--- src/rtl/io_handshake_port.sv ---
// io_handshake_port
//   Input-side bridge in front of the processor's bus_in/hs_in/hs_out port.
//   Bytes arrive from an external producer over valid/ready. They are buffered
//   in a small FIFO and offered to the processor one at a time with a
//   four-phase req/ack handshake.
//
// Ports
//   g_clk      clock, rising edge
//   g_clr      asynchronous active-low global clear
//   src_data   byte from external source
//   src_valid  src_data valid this cycle
//   src_ready  FIFO can accept (== !full)
//   bus_out    registered byte presented to the processor
//   hs_out     registered request to the processor
//   hs_in      acknowledge from the processor
//   count      registered FIFO occupancy
//   full       count == depth
//   empty      count == 0
//   err_clr    synchronous clear of proto_err
//   proto_err  sticky flag: acknowledge seen while no request was pending
module io_handshake_port #(
  parameter int width = 8,
  parameter int depth = 4,
  parameter int ptr_w = 2
) (
  input  logic             g_clk,
  input  logic             g_clr,
  input  logic [width-1:0] src_data,
  input  logic             src_valid,
  output logic             src_ready,
  output logic [width-1:0] bus_out,
  output logic             hs_out,
  input  logic             hs_in,
  output logic [ptr_w:0]   count,
  output logic             full,
  output logic             empty,
  input  logic             err_clr,
  output logic             proto_err
);

  typedef enum logic [1:0] {
    IDLE    = 2'd0,
    REQ     = 2'd1,
    ACK_LOW = 2'd2
  } state_t;

  localparam logic [ptr_w:0]   DEPTH_C   = (ptr_w + 1)'(depth);
  localparam logic [ptr_w:0]   CNT_ONE   = (ptr_w + 1)'(1);
  localparam logic [ptr_w-1:0] PTR_ONE   = ptr_w'(1);

  // Storage has no reset: contents are meaningless until written.
  logic [width-1:0] mem_q [depth];

  state_t           state_q, state_d;
  logic [ptr_w-1:0] wr_ptr_q, wr_ptr_d;
  logic [ptr_w-1:0] rd_ptr_q, rd_ptr_d;
  logic [ptr_w:0]   count_q, count_d;
  logic [width-1:0] bus_out_q, bus_out_d;
  logic             hs_out_q, hs_out_d;
  logic             proto_err_q, proto_err_d;

  logic push;
  logic pop;

  assign full      = (count_q == DEPTH_C);
  assign empty     = (count_q == '0);
  // Taken from the registered count, so a push is refused in the cycle a
  // full FIFO pops.
  assign src_ready = !full;
  assign push      = src_valid && src_ready;

  assign count     = count_q;
  assign bus_out   = bus_out_q;
  assign hs_out    = hs_out_q;
  assign proto_err = proto_err_q;

  // Handshake sequencing. pop is asserted on the edge the acknowledge is seen.
  always_comb begin
    state_d     = state_q;
    bus_out_d   = bus_out_q;
    hs_out_d    = hs_out_q;
    pop         = 1'b0;
    proto_err_d = proto_err_q;

    if (err_clr) begin
      proto_err_d = 1'b0;
    end

    case (state_q)
      IDLE: begin
        // Acknowledge with no outstanding request is a protocol violation;
        // it wins over a clear in the same cycle.
        if (hs_in) begin
          proto_err_d = 1'b1;
        end
        if (!empty) begin
          bus_out_d = mem_q[rd_ptr_q];
          hs_out_d  = 1'b1;
          state_d   = REQ;
        end
      end
      REQ: begin
        if (hs_in) begin
          hs_out_d = 1'b0;
          pop      = 1'b1;
          state_d  = ACK_LOW;
        end
      end
      ACK_LOW: begin
        // count already reflects the pop, so rd_ptr points at the next byte.
        if (!hs_in) begin
          if (!empty) begin
            bus_out_d = mem_q[rd_ptr_q];
            hs_out_d  = 1'b1;
            state_d   = REQ;
          end else begin
            state_d = IDLE;
          end
        end
      end
      default: begin
        state_d  = IDLE;
        hs_out_d = 1'b0;
      end
    endcase
  end

  // Pointer and occupancy bookkeeping.
  always_comb begin
    wr_ptr_d = wr_ptr_q;
    rd_ptr_d = rd_ptr_q;
    count_d  = count_q;
    if (push) begin
      wr_ptr_d = wr_ptr_q + PTR_ONE;
    end
    if (pop) begin
      rd_ptr_d = rd_ptr_q + PTR_ONE;
    end
    case ({push, pop})
      2'b10:   count_d = count_q + CNT_ONE;
      2'b01:   count_d = count_q - CNT_ONE;
      default: count_d = count_q;
    endcase
  end

  always_ff @(posedge g_clk) begin
    if (push) begin
      mem_q[wr_ptr_q] <= src_data;
    end
  end

  always_ff @(posedge g_clk or negedge g_clr) begin
    if (!g_clr) begin
      state_q     <= IDLE;
      wr_ptr_q    <= '0;
      rd_ptr_q    <= '0;
      count_q     <= '0;
      bus_out_q   <= '0;
      hs_out_q    <= 1'b0;
      proto_err_q <= 1'b0;
    end else begin
      state_q     <= state_d;
      wr_ptr_q    <= wr_ptr_d;
      rd_ptr_q    <= rd_ptr_d;
      count_q     <= count_d;
      bus_out_q   <= bus_out_d;
      hs_out_q    <= hs_out_d;
      proto_err_q <= proto_err_d;
    end
  end

endmodule

--- config.mk ---
export PLATFORM = asap7
export DESIGN_NAME = io_handshake_port
export DESIGN_NICKNAME = d
export VERILOG_FILES = /design/src/rtl/io_handshake_port.sv
export SDC_FILE = /design/constraint.sdc
export NUM_CORES = 1
export LEC_CHECK = 0
export ABC_AREA = 0
export BUFFER_PORTS_ARGS = -buffer_cell BUFx2_ASAP7_75t_R
export CELL_PAD_IN_SITES_DETAIL_PLACEMENT = 0
export CELL_PAD_IN_SITES_GLOBAL_PLACEMENT = 1
export CORE_ASPECT_RATIO = 0.75
export CORE_UTILIZATION = 39
export CORNER = WC
export DETAILED_ROUTE_END_ITERATION = 8
export GPL_TIMING_DRIVEN = 0
export PLACE_DENSITY_LB_ADDON = 0.05
export SKIP_LAST_GASP = 1
export SYNTH_ARGS = -nofsm -noshare
export SYNTH_HDL_FRONTEND = slang
export SYNTH_SLANG_ARGS = --single-unit
--- constraint.sdc ---
# times in ps, capacitances in fF
create_clock -name g_clk -period 330 [get_ports g_clk]
set_clock_uncertainty 15 [all_clocks]
set_input_delay 66 -clock g_clk [delete_from_list [all_inputs] [get_ports g_clk]]
set_output_delay 66 -clock g_clk [all_outputs]
set_load 5 [all_outputs]
==> results.py, run 1 <==
metrics = {
    "timing": {
        "finalHoldViolations": 0,
        "rsz0062_at_grt": "yes",
        "period_needed_ps": 401,
        "worst_pin_slew_ps": 125,
        "setup-violations-final": 52,
        "finalMaxSlewViolations": 0,
        "slew_headroom": 0.608,
        "fin_crit_sh": 1.22,
        "fmax_ghz": 2.49,
        "setup_slack_ps": -71.2,
    },
    "global_route": {
        "grt_pass1_vias": 2206,
        "grt_max_degree": 18,
        "grt_pass1_wl_um": 1070,
        "grt_usage": 0.0616,
        "overflow": 0,
    },
    "cells_and_area": {
        "syn2layout_area_growth_pct": 23.5,
        "final_util": 0.502,
        "antenna_cells": 0,
        "num-nets-final": 367,
        "drive_gt1_frac": 0.392,
        "instances_no_fill": 415,
    },
    "critical_path": {
        "critPathKind": "flop to primary output",
        "worstPathMaxFanout": 3,
        "crit_buf_inv": 3,
        "cp.required_ps": 249,
        "slowest_stage": "DFFASRHQNx1",
        "end_kind": "primary output",
        "path_cells": "BUFx6f > AND2x4 > AND2x4 > INVx4 > BUFx6f",
        "crit_family": "flip-flops",
        "max_stage_delay_ps": 98,
        "start_kind": "flop",
        "arrival_ps": 320,
    },
    "route": {
        "vias": 2527,
        "routed-wl-m3_um": 276,
        "wl_um": 688,
        "ant_nets": 0,
        "m4_length_um": 47,
        "viasPerCell": 6.09,
        "detail_route.iter0.violations": 53,
        "drcViolationCount": 0,
        "drt-m2-wl_um": 347,
        "drt-wirelength-per-cell_um": 1.66,
        "firstDrtPassIters": 2,
    },
    "floorplanning": {
        "placeableCoreArea_um2": 90.1,
        "core.rowCount": 30,
        "initial_utilization": 0.407,
        "pin_count": 29,
        "die_h_um": 10.4,
        "die-area_um2": 137,
        "die_x_um": 13.2,
    },
    "synth": {
        "async_flop_share": 0.373,
        "syn_area_um2": 36.7,
        "synth_cell_types": 29,
        "synth_commonest_cells": "INVx1, AO21x1, DFFHQNx1",
        "post-synth-top-count-cell": "INVx1",
        "syn_area_per_cell_um2": 0.133,
        "ys_warn_count": 1,
        "synth-seq-cells": 51,
        "synth_area_leader_cell": "DFFHQNx1",
        "syn-instance-count": 275,
        "seq_area_frac_synth": 0.451,
        "synth_area_leaders": "DFFHQNx1, DFFASRHQNx1, AO21x1",
        "ys.flop_type": "DFFHQNx1",
        "synth_top_cell_area_share": 0.255,
    },
    "clocking": {
        "clockRootBuffer": "BUFx4",
        "cts_max_level": 2,
        "insertion_delay_ps": 82,
        "clock-sinks": 51,
        "clock_path_buffers": 2,
        "cts.reportedPaths.clkPinSlew_ps": 42,
        "cts_tree": "done",
        "cts_buffers": 5,
    },
    "outcome": {
        "violations": "setup timing",
        "status": "finished with violations",
    },
    "power": {
        "ir_drop_uv": 7300,
        "p_leak_nw": 496,
        "p_per_area_nw_per_um2": 20100,
    },
    "worst_hold_path": {
        "hold_path.class": "primary input to flop",
    },
    "flow_run": {
        "drv_cap": 0,
    },
    "placed_design": {
        "dp_hpwl_um": 500,
        "gp_congestion": 0.539,
        "portBuffers": 27,
        "preCtsSetupSlack_ps": -50.7,
        "place_inst": 380,
    },
}
[worst paths after layout]
kind	from	to	slack, ps	cells past startpoint
max in group asynchronous	g_clr	wr_ptr_q[1]$_DFFE_PN0P_	190	4
hold reg to reg	mem_q[2][3]$_DFFE_PP_	mem_q[2][3]$_DFFE_PP_	81	2
setup reg to reg	count[0]$_DFFE_PN0P_	mem_q[2][7]$_DFFE_PP_	-61	7
hold / removal	src_data[4]	mem_q[0][4]$_DFFE_PP_	4	2
setup / recovery	count[1]$_DFFE_PN0P_	src_ready	-71	5
min in group asynchronous	g_clr	wr_ptr_q[0]$_DFFE_PN0P_	18	3
[cell families (layout without fill, tap and decap cells)]
logic type                Yosys count  count (layout)  share of synthesized area
other                               1              19                    0.00119
AOI/OAI and AO/OA                  77              77                      0.216
xor gates and xnor gates            7               7                     0.0306
and+or+nand+nor                    73              73                      0.187
buffers and inverters              66             128                      0.114
DFF                                51              51                      0.451
[cells in the final DEF, fill, tap and decap left out, types with 3 or more instances in the layout]
master,n
AND2x4,3
AND3x1,16
AO21x1,35
BUFx2,38
BUFx3,21
BUFx4,5
BUFx4f,3
BUFx6f,12
DFFASRHQNx1,19
DFFHQNx1,32
INVx1,43
NAND2x1,17
NAND2x2,4
NOR2x1,17
OA211x2,23
OA21x2,11
OAI21x1,3
OR3x1,9
TIEHIx1,19
XNOR2x2,5
[area by class of cell]
| class | count | area [µm²] |
|---|---|---|
| buffer | 19 | 2.45 |
| clock buffer | 7 | 0.700 |
| clock inverter | 1 | 0.0729 |
| fill | 535 | 44.8 |
| inverter | 46 | 2.11 |
| multi-input combinational | 157 | 16.2 |
| sequential | 51 | 16.5 |
| tap | 60 | 1.75 |
| tie | 19 | 0.831 |
| timing repair buffer | 55 | 4.59 |
[power breakdown]
part	leakage, nW	internal [mW]	switching (mW)	total, mW
Combinational	340	0.277	0.245	0.522
Clock	12.1	0.0291	0.0437	0.0728
Sequential	144	0.273	0.0423	0.315
[sequential cells by signal, summed over array words and instances (netlist names)]
signal and flops:
state_q 2, count 3, proto_err 1, rd_ptr_q 2, mem_q 32, hs_out 1, wr_ptr_q 2, bus_out 8
[stage by stage]
| step | power [mW] | instance area [µm²] | TNS, ps | hold WS (ps) |
|---|---|---|---|---|
| 2_1_floorplan | 0.728 | 37.9 | -134 | 22.8 |
| 3_3_place_gp | 0.794 | 41.7 | -661 | 65.8 |
| 3_5_place_dp | 0.797 | 41.7 | -729 | 65.9 |
| 4_1_cts | 0.892 | 44.2 | -2704 | 2.96 |
| 5_1_grt | 0.946 | 45.3 | -3204 | 0.00400 |
| 6_report | 0.910 | 45.3 | -2681 | 4.22 |
[per-layer routing]
metal,share of wire,vias up,GRT usage
M5,0.025,0,0.0151
M4,0.068,21,0.0200
M1,-,1033,-
M2,0.50,1371,0.173
M6,0,0,0
M3,0.40,102,0.0958
M7,0,-,0
[what timing repair did]
item                                   CTS  global route
pin swaps                                2             5
hold buffers                             7             1
setup buffers                           11             9
resized for setup                       17            17
setup endpoints to repair               52            63
endpoints found under the hold margin   22             1
Power figures use the tool's default switching activity.
==> run 2, diff against run 1 <==
- HOLD_SLACK_MARGIN: not set -> 12.0
- PLACE_DENSITY_LB_ADDON: 0.05 -> 0.1
==> run 2 against run 1 <==
Net effect:
- the run still ends with setup timing unresolved
- global-route usage increased by 0.31 points
- largest cell class unchanged
- largest power group unchanged
- sequential share of layout area shrank 1.9 points
- cell count up 5.3%
- setup slack worse by 2.5 ps
- total power increased by 5.8%
==> results.py, run 2 (same netlist as run 1, synthesis figures left out) <==
metrics = {
    "critical_path": {
        "critPathKind": "flop to primary output",
        "r2r_start": "count[1]$_DFFE_PN0P_",
        "end_kind": "primary output",
        "start_kind": "flop",
        "cp.required_ps": 249,
        "slowest_stage": "DFFASRHQNx1",
        "ff2ff_setup_slack_ps": -66,
        "path_cells": "BUFx6f > AND2x4 > AND2x4 > INVx4 > BUFx6f",
        "worstPathMaxFanout": 4,
        "reg2reg_to": "bus_out[6]$_DFFE_PN0P_",
        "max_stage_delay_ps": 100,
        "arrival_ps": 323,
        "r2r_cells": 7,
    },
    "flow_run": {
        "drv_cap": 0,
    },
    "floorplanning": {
        "die_h_um": 10.4,
        "placeableCoreArea_um2": 90.1,
        "core.rowCount": 30,
        "initial_utilization": 0.407,
        "die_x_um": 13.2,
        "pin_count": 29,
        "die-area_um2": 137,
    },
    "route": {
        "routed-wl-m3_um": 310,
        "drcViolationCount": 0,
        "m4_length_um": 51,
        "viasPerCell": 6.10,
        "wl_um": 740,
        "detail_route.iter0.violations": 54,
        "vias": 2665,
        "drt-wirelength-per-cell_um": 1.69,
        "drt-m2-wl_um": 353,
        "ant_nets": 0,
        "firstDrtPassIters": 4,
    },
    "outcome": {
        "violations": "setup timing",
        "status": "finished with violations",
    },
    "timing": {
        "fin_crit_sh": 1.22,
        "setup-violations-final": 53,
        "slew_headroom": 0.585,
        "setup_slack_ps": -73.7,
        "rsz0062_at_grt": "yes",
        "period_needed_ps": 404,
        "finalHoldViolations": 0,
        "fmax_ghz": 2.48,
        "finalMaxSlewViolations": 0,
        "worst_pin_slew_ps": 133,
    },
    "clocking": {
        "clock-sinks": 51,
        "cts_max_level": 2,
        "cts_buffers": 5,
        "cts_tree": "done",
        "clockRootBuffer": "BUFx4",
        "clock_path_buffers": 2,
        "cts.reportedPaths.clkPinSlew_ps": 48,
        "insertion_delay_ps": 86,
    },
    "cells_and_area": {
        "num-nets-final": 389,
        "layout_common_cells": "BUFx2, INVx1, AO21x1, DFFHQNx1, OA211x2",
        "antenna_cells": 0,
        "syn2layout_area_growth_pct": 30.1,
        "final_common_cell": "BUFx2",
        "largest_reg_flops": 32,
        "instances_no_fill": 437,
        "final_util": 0.529,
        "largest-register": "mem_q",
        "drive_gt1_frac": 0.432,
    },
    "power": {
        "total_power_mw": 0.963,
        "p_leak_nw": 548,
        "p_per_area_nw_per_um2": 20200,
        "ir_drop_uv": 7610,
    },
    "placed_design": {
        "place_inst": 380,
        "dp_hpwl_um": 502,
        "portBuffers": 27,
        "gp_congestion": 0.540,
    },
    "worst_hold_path": {
        "hold_start": "hs_in",
        "min_to": "state_q[1]$_DFFE_PN0P_",
        "hold_depth": 3,
        "hold_path.class": "primary input to flop",
    },
    "global_route": {
        "overflow": 0,
        "grt_pass1_vias": 2303,
        "grt_max_degree": 20,
        "grt_usage": 0.0647,
        "grt_pass1_wl_um": 1130,
    },
}
==> run 2: stage by stage <==
stage | hold WS (ps) | setup TNS (ps) | area, µm² | setup slack [ps]
3_3_place_gp | 65.6 | -646 | 41.7 | -51.2
3_5_place_dp | 65.8 | -723 | 41.7 | -51.3
4_1_cts | 17.7 | -2642 | 46.5 | -72.5
6_report | 18.9 | -2795 | 47.7 | -73.7
2_1_floorplan | 22.8 | -134 | 37.9 | -23.0
5_1_grt | 16.2 | -3342 | 47.7 | -83.7
==> run 2: worst max-delay path by stage <==
stage                                start  slack (ps)                   end
finish                count[1]$_DFFE_PN0P_         -74             src_ready
CTS                   count[1]$_DFFE_PN0P_         -73             src_ready
global route          count[1]$_DFFE_PN0P_         -84             src_ready
global placement    state_q[1]$_DFFE_PN0P_         -51  count[1]$_DFFE_PN0P_
floorplan           state_q[1]$_DFFE_PN0P_         -23  count[1]$_DFFE_PN0P_
detailed placement  state_q[1]$_DFFE_PN0P_         -51  count[1]$_DFFE_PN0P_
==> run 2: area by class of cell <==
type | instances | area, µm²
fillers | 499 | 42.4
clock buffers | 6 | 0.714
clock inverters | 2 | 0.190
well taps | 60 | 1.75
inverters | 46 | 2.16
tie cells | 19 | 0.831
repair buffers | 77 | 6.82
multi-input cells | 158 | 16.4
plain buffers | 18 | 2.30
flip-flops and latches | 51 | 16.5
==> run 2: per-layer routing <==
layer / global-route usage / part of all wire / vias up
M4: 0.0163 / 0.069 / 22
M3: 0.110 / 0.42 / 121
M7: 0 / 0 / -
M5: 0.0164 / 0.032 / 0
M2: 0.175 / 0.48 / 1443
M1: - / - / 1079
M6: 0 / 0 / 0
==> run 2: what timing repair did <==
item                       CTS  global route
hold endpoints to repair    39             0
setup endpoints to repair   54            62
pin swaps                    4             9
resized for setup           29            19
cloned                       1             1
setup buffers               22            14
hold buffers                15             0
==> run 2: where the power goes <==
| group | leakage (nW) | switching (mW) | internal, mW | total (mW) |
|---|---|---|---|---|
| sequential | 144 | 0.0433 | 0.273 | 0.316 |
| clock | 15.7 | 0.0485 | 0.0345 | 0.0830 |
| combinational | 389 | 0.258 | 0.306 | 0.564 |
| total | 548 | 0.349 | 0.613 | 0.963 |
==> run 2: critical path, delay by kind of cell, from the launching register on <==
kind	cells	cell delay (ps)
DFF	1	100
buffers and inverters	3	75
and+or+nand+nor	2	61
==> run 3, diff against run 2 <==
- SKIP_CTS_REPAIR_TIMING: not set -> 1
==> run 3 against run 2 <==
Net effect:
- the run still ends with setup timing unresolved
- largest cell class unchanged
- core utilization fell by 0.15 points
- register-to-register slack improved by 16 ps
- clock power barely moved
- sequential share of layout area rose by 0.096 points
- global-route usage fell by 0.49 points
- cell count rose by 1.1%
- via count rose by 1.1%
==> results.py, run 3 (same netlist as run 1, synthesis figures left out) <==
metrics = {
    "floorplanning": {
        "core.rowCount": 30,
        "placeableCoreArea_um2": 90.1,
        "die_x_um": 13.2,
        "initial_utilization": 0.407,
        "pin_count": 29,
        "die_h_um": 10.4,
        "die-area_um2": 137,
    },
    "power": {
        "p_per_area_nw_per_um2": 20000,
        "power_frac_seq": 0.334,
        "p_int_mw": 0.604,
        "comb_power_share": 0.579,
        "switchingPower_mw": 0.347,
        "ir_drop_uv": 8620,
        "p_leak_nw": 541,
        "clock_power_share": 0.088,
        "swShare": 0.365,
    },
    "cells_and_area": {
        "n_fill_cell": 514,
        "syn2layout_area_growth_pct": 29.8,
        "largest_reg_flops": 32,
        "largest-register": "mem_q",
        "layout_common_cells": "BUFx2, INVx1, AO21x1, DFFHQNx1, OA211x2",
        "num-nets-final": 394,
        "instances_no_fill": 442,
        "antenna_cells": 0,
        "drive_gt1_frac": 0.435,
        "fin_area_um2": 47.6,
        "final_common_cell": "BUFx2",
    },
    "route": {
        "routed-wl-m3_um": 322,
        "top_layer_used": "M5",
        "wl_um": 746,
        "drt-m2-wl_um": 371,
        "m4_length_um": 34,
        "drt-wirelength-per-cell_um": 1.69,
        "drcViolationCount": 0,
        "vias": 2695,
        "detail_route.iter0.violations": 59,
        "ant_nets": 0,
        "viasPerCell": 6.10,
        "firstDrtPassIters": 3,
    },
    "critical_path": {
        "r2r_start": "count[0]$_DFFE_PN0P_",
        "reg2reg_to": "mem_q[2][7]$_DFFE_PP_",
        "cp.required_ps": 249,
        "start_kind": "flop",
        "crit_path_end": "src_ready",
        "crit_start": "count[0]$_DFFE_PN0P_",
        "end_kind": "primary output",
        "r2r_cells": 7,
        "worstPathMaxFanout": 6,
        "arrival_ps": 325,
        "ff2ff_setup_slack_ps": -51,
        "critPathKind": "flop to primary output",
    },
    "clocking": {
        "cts_max_level": 2,
        "cts.reportedPaths.clkPinSlew_ps": 43,
        "clock-sinks": 51,
        "insertion_delay_ps": 86,
        "cts_tree": "done",
        "clock_path_buffers": 2,
        "clockRootBuffer": "BUFx4",
        "cts_buffers": 5,
    },
    "global_route": {
        "grt_pass1_vias": 2103,
        "grt_max_degree": 20,
        "overflow": 0,
        "grt_usage": 0.0598,
        "grt_pass1_wl_um": 1040,
    },
    "timing": {
        "worst_pin_slew_ps": 133,
        "fin_hold_ws_ps": 18.4,
        "slew_headroom": 0.584,
        "tns_ps": -2241,
        "finalHoldViolations": 0,
        "finalMaxSlewViolations": 0,
        "fin_crit_sh": 1.23,
        "setup-violations-final": 54,
        "setup_slack_ps": -75.9,
        "rsz0062_at_grt": "yes",
        "fmax_ghz": 2.46,
        "period_needed_ps": 406,
    },
    "outcome": {
        "status": "finished with violations",
        "violations": "setup timing",
    },
    "placed_design": {
        "place_area_um2": 41.7,
        "dp_hpwl_um": 502,
        "place_inst": 380,
        "gp_congestion": 0.540,
        "portBuffers": 27,
    },
    "worst_hold_path": {
        "hold_path.class": "primary input to asynchronous set/reset pin",
    },
    "flow_run": {
        "drv_cap": 0,
    },
}
run 3: cell types whose count changed in the layout (fill, tap and decap cells not counted), sizes merged:
cell	change
BUF	+5
run 3: stage by stage:
| stage | power (mW) | utilization | worst slack [ps] |
|---|---|---|---|
| 6_report | 0.952 | 0.528 | -75.9 |
| 5_1_grt | 0.987 | 0.528 | -88.8 |
| 4_1_cts | 0.876 | 0.472 | -94.6 |
| 3_5_place_dp | 0.797 | 0.462 | -51.3 |
| 3_3_place_gp | 0.794 | 0.462 | -51.2 |
| 2_1_floorplan | 0.728 | - | -23.0 |
run 3: how the worst min path moves through the flow:
stage	startpoint	endpoint	slack (ps)	cells past startpoint
2_1_floorplan	g_clr	bus_out[0]$_DFFE_PN0P_	23	0
3_3_place_gp	err_clr	proto_err$_DFF_PN0_	66	2
3_5_place_dp	err_clr	proto_err$_DFF_PN0_	66	2
4_1_cts	err_clr	proto_err$_DFF_PN0_	-35	2
5_1_grt	hs_in	state_q[1]$_DFFE_PN0P_	16	3
6_report	g_clr	count[1]$_DFFE_PN0P_	18	3
run 3: metal layers:
layer,vias up,global-route usage
M1,1089,-
M2,1493,0.168
M6,0,0
M3,92,0.0944
M4,21,0.0174
M7,-,0
M5,0,0.0158
run 3: final cells by class:
class                   instances  area, µm²  area share
flip-flops and latches         51       16.5       0.348
multi-input cells             158       16.3       0.343
repair buffers                 82       6.77       0.142
plain buffers                  18       2.33      0.0490
inverters                      46       2.13      0.0448
well taps                      60       1.75      0.0368
tie cells                      19      0.831      0.0175
clock buffers                   6      0.714      0.0150
clock inverters                 2      0.190     0.00399
run 3: worst max-delay path, stage by stage (launching register included):
cell and delay, ps:
DFFASRHQNx1 102, BUFx6f 40, AND2x4 31, AND2x4 30, INVx4 11, BUFx6f 26
run 3: power groups by stage:
stage	logic [mW]	clock network (mW)	registers (mW)
after global routing	0.576	0.0893	0.322
after global placement	0.470	0	0.324
after detailed placement	0.474	0	0.324
final	0.551	0.0833	0.317
after CTS	0.475	0.0845	0.317
after floorplan	0.409	0	0.318
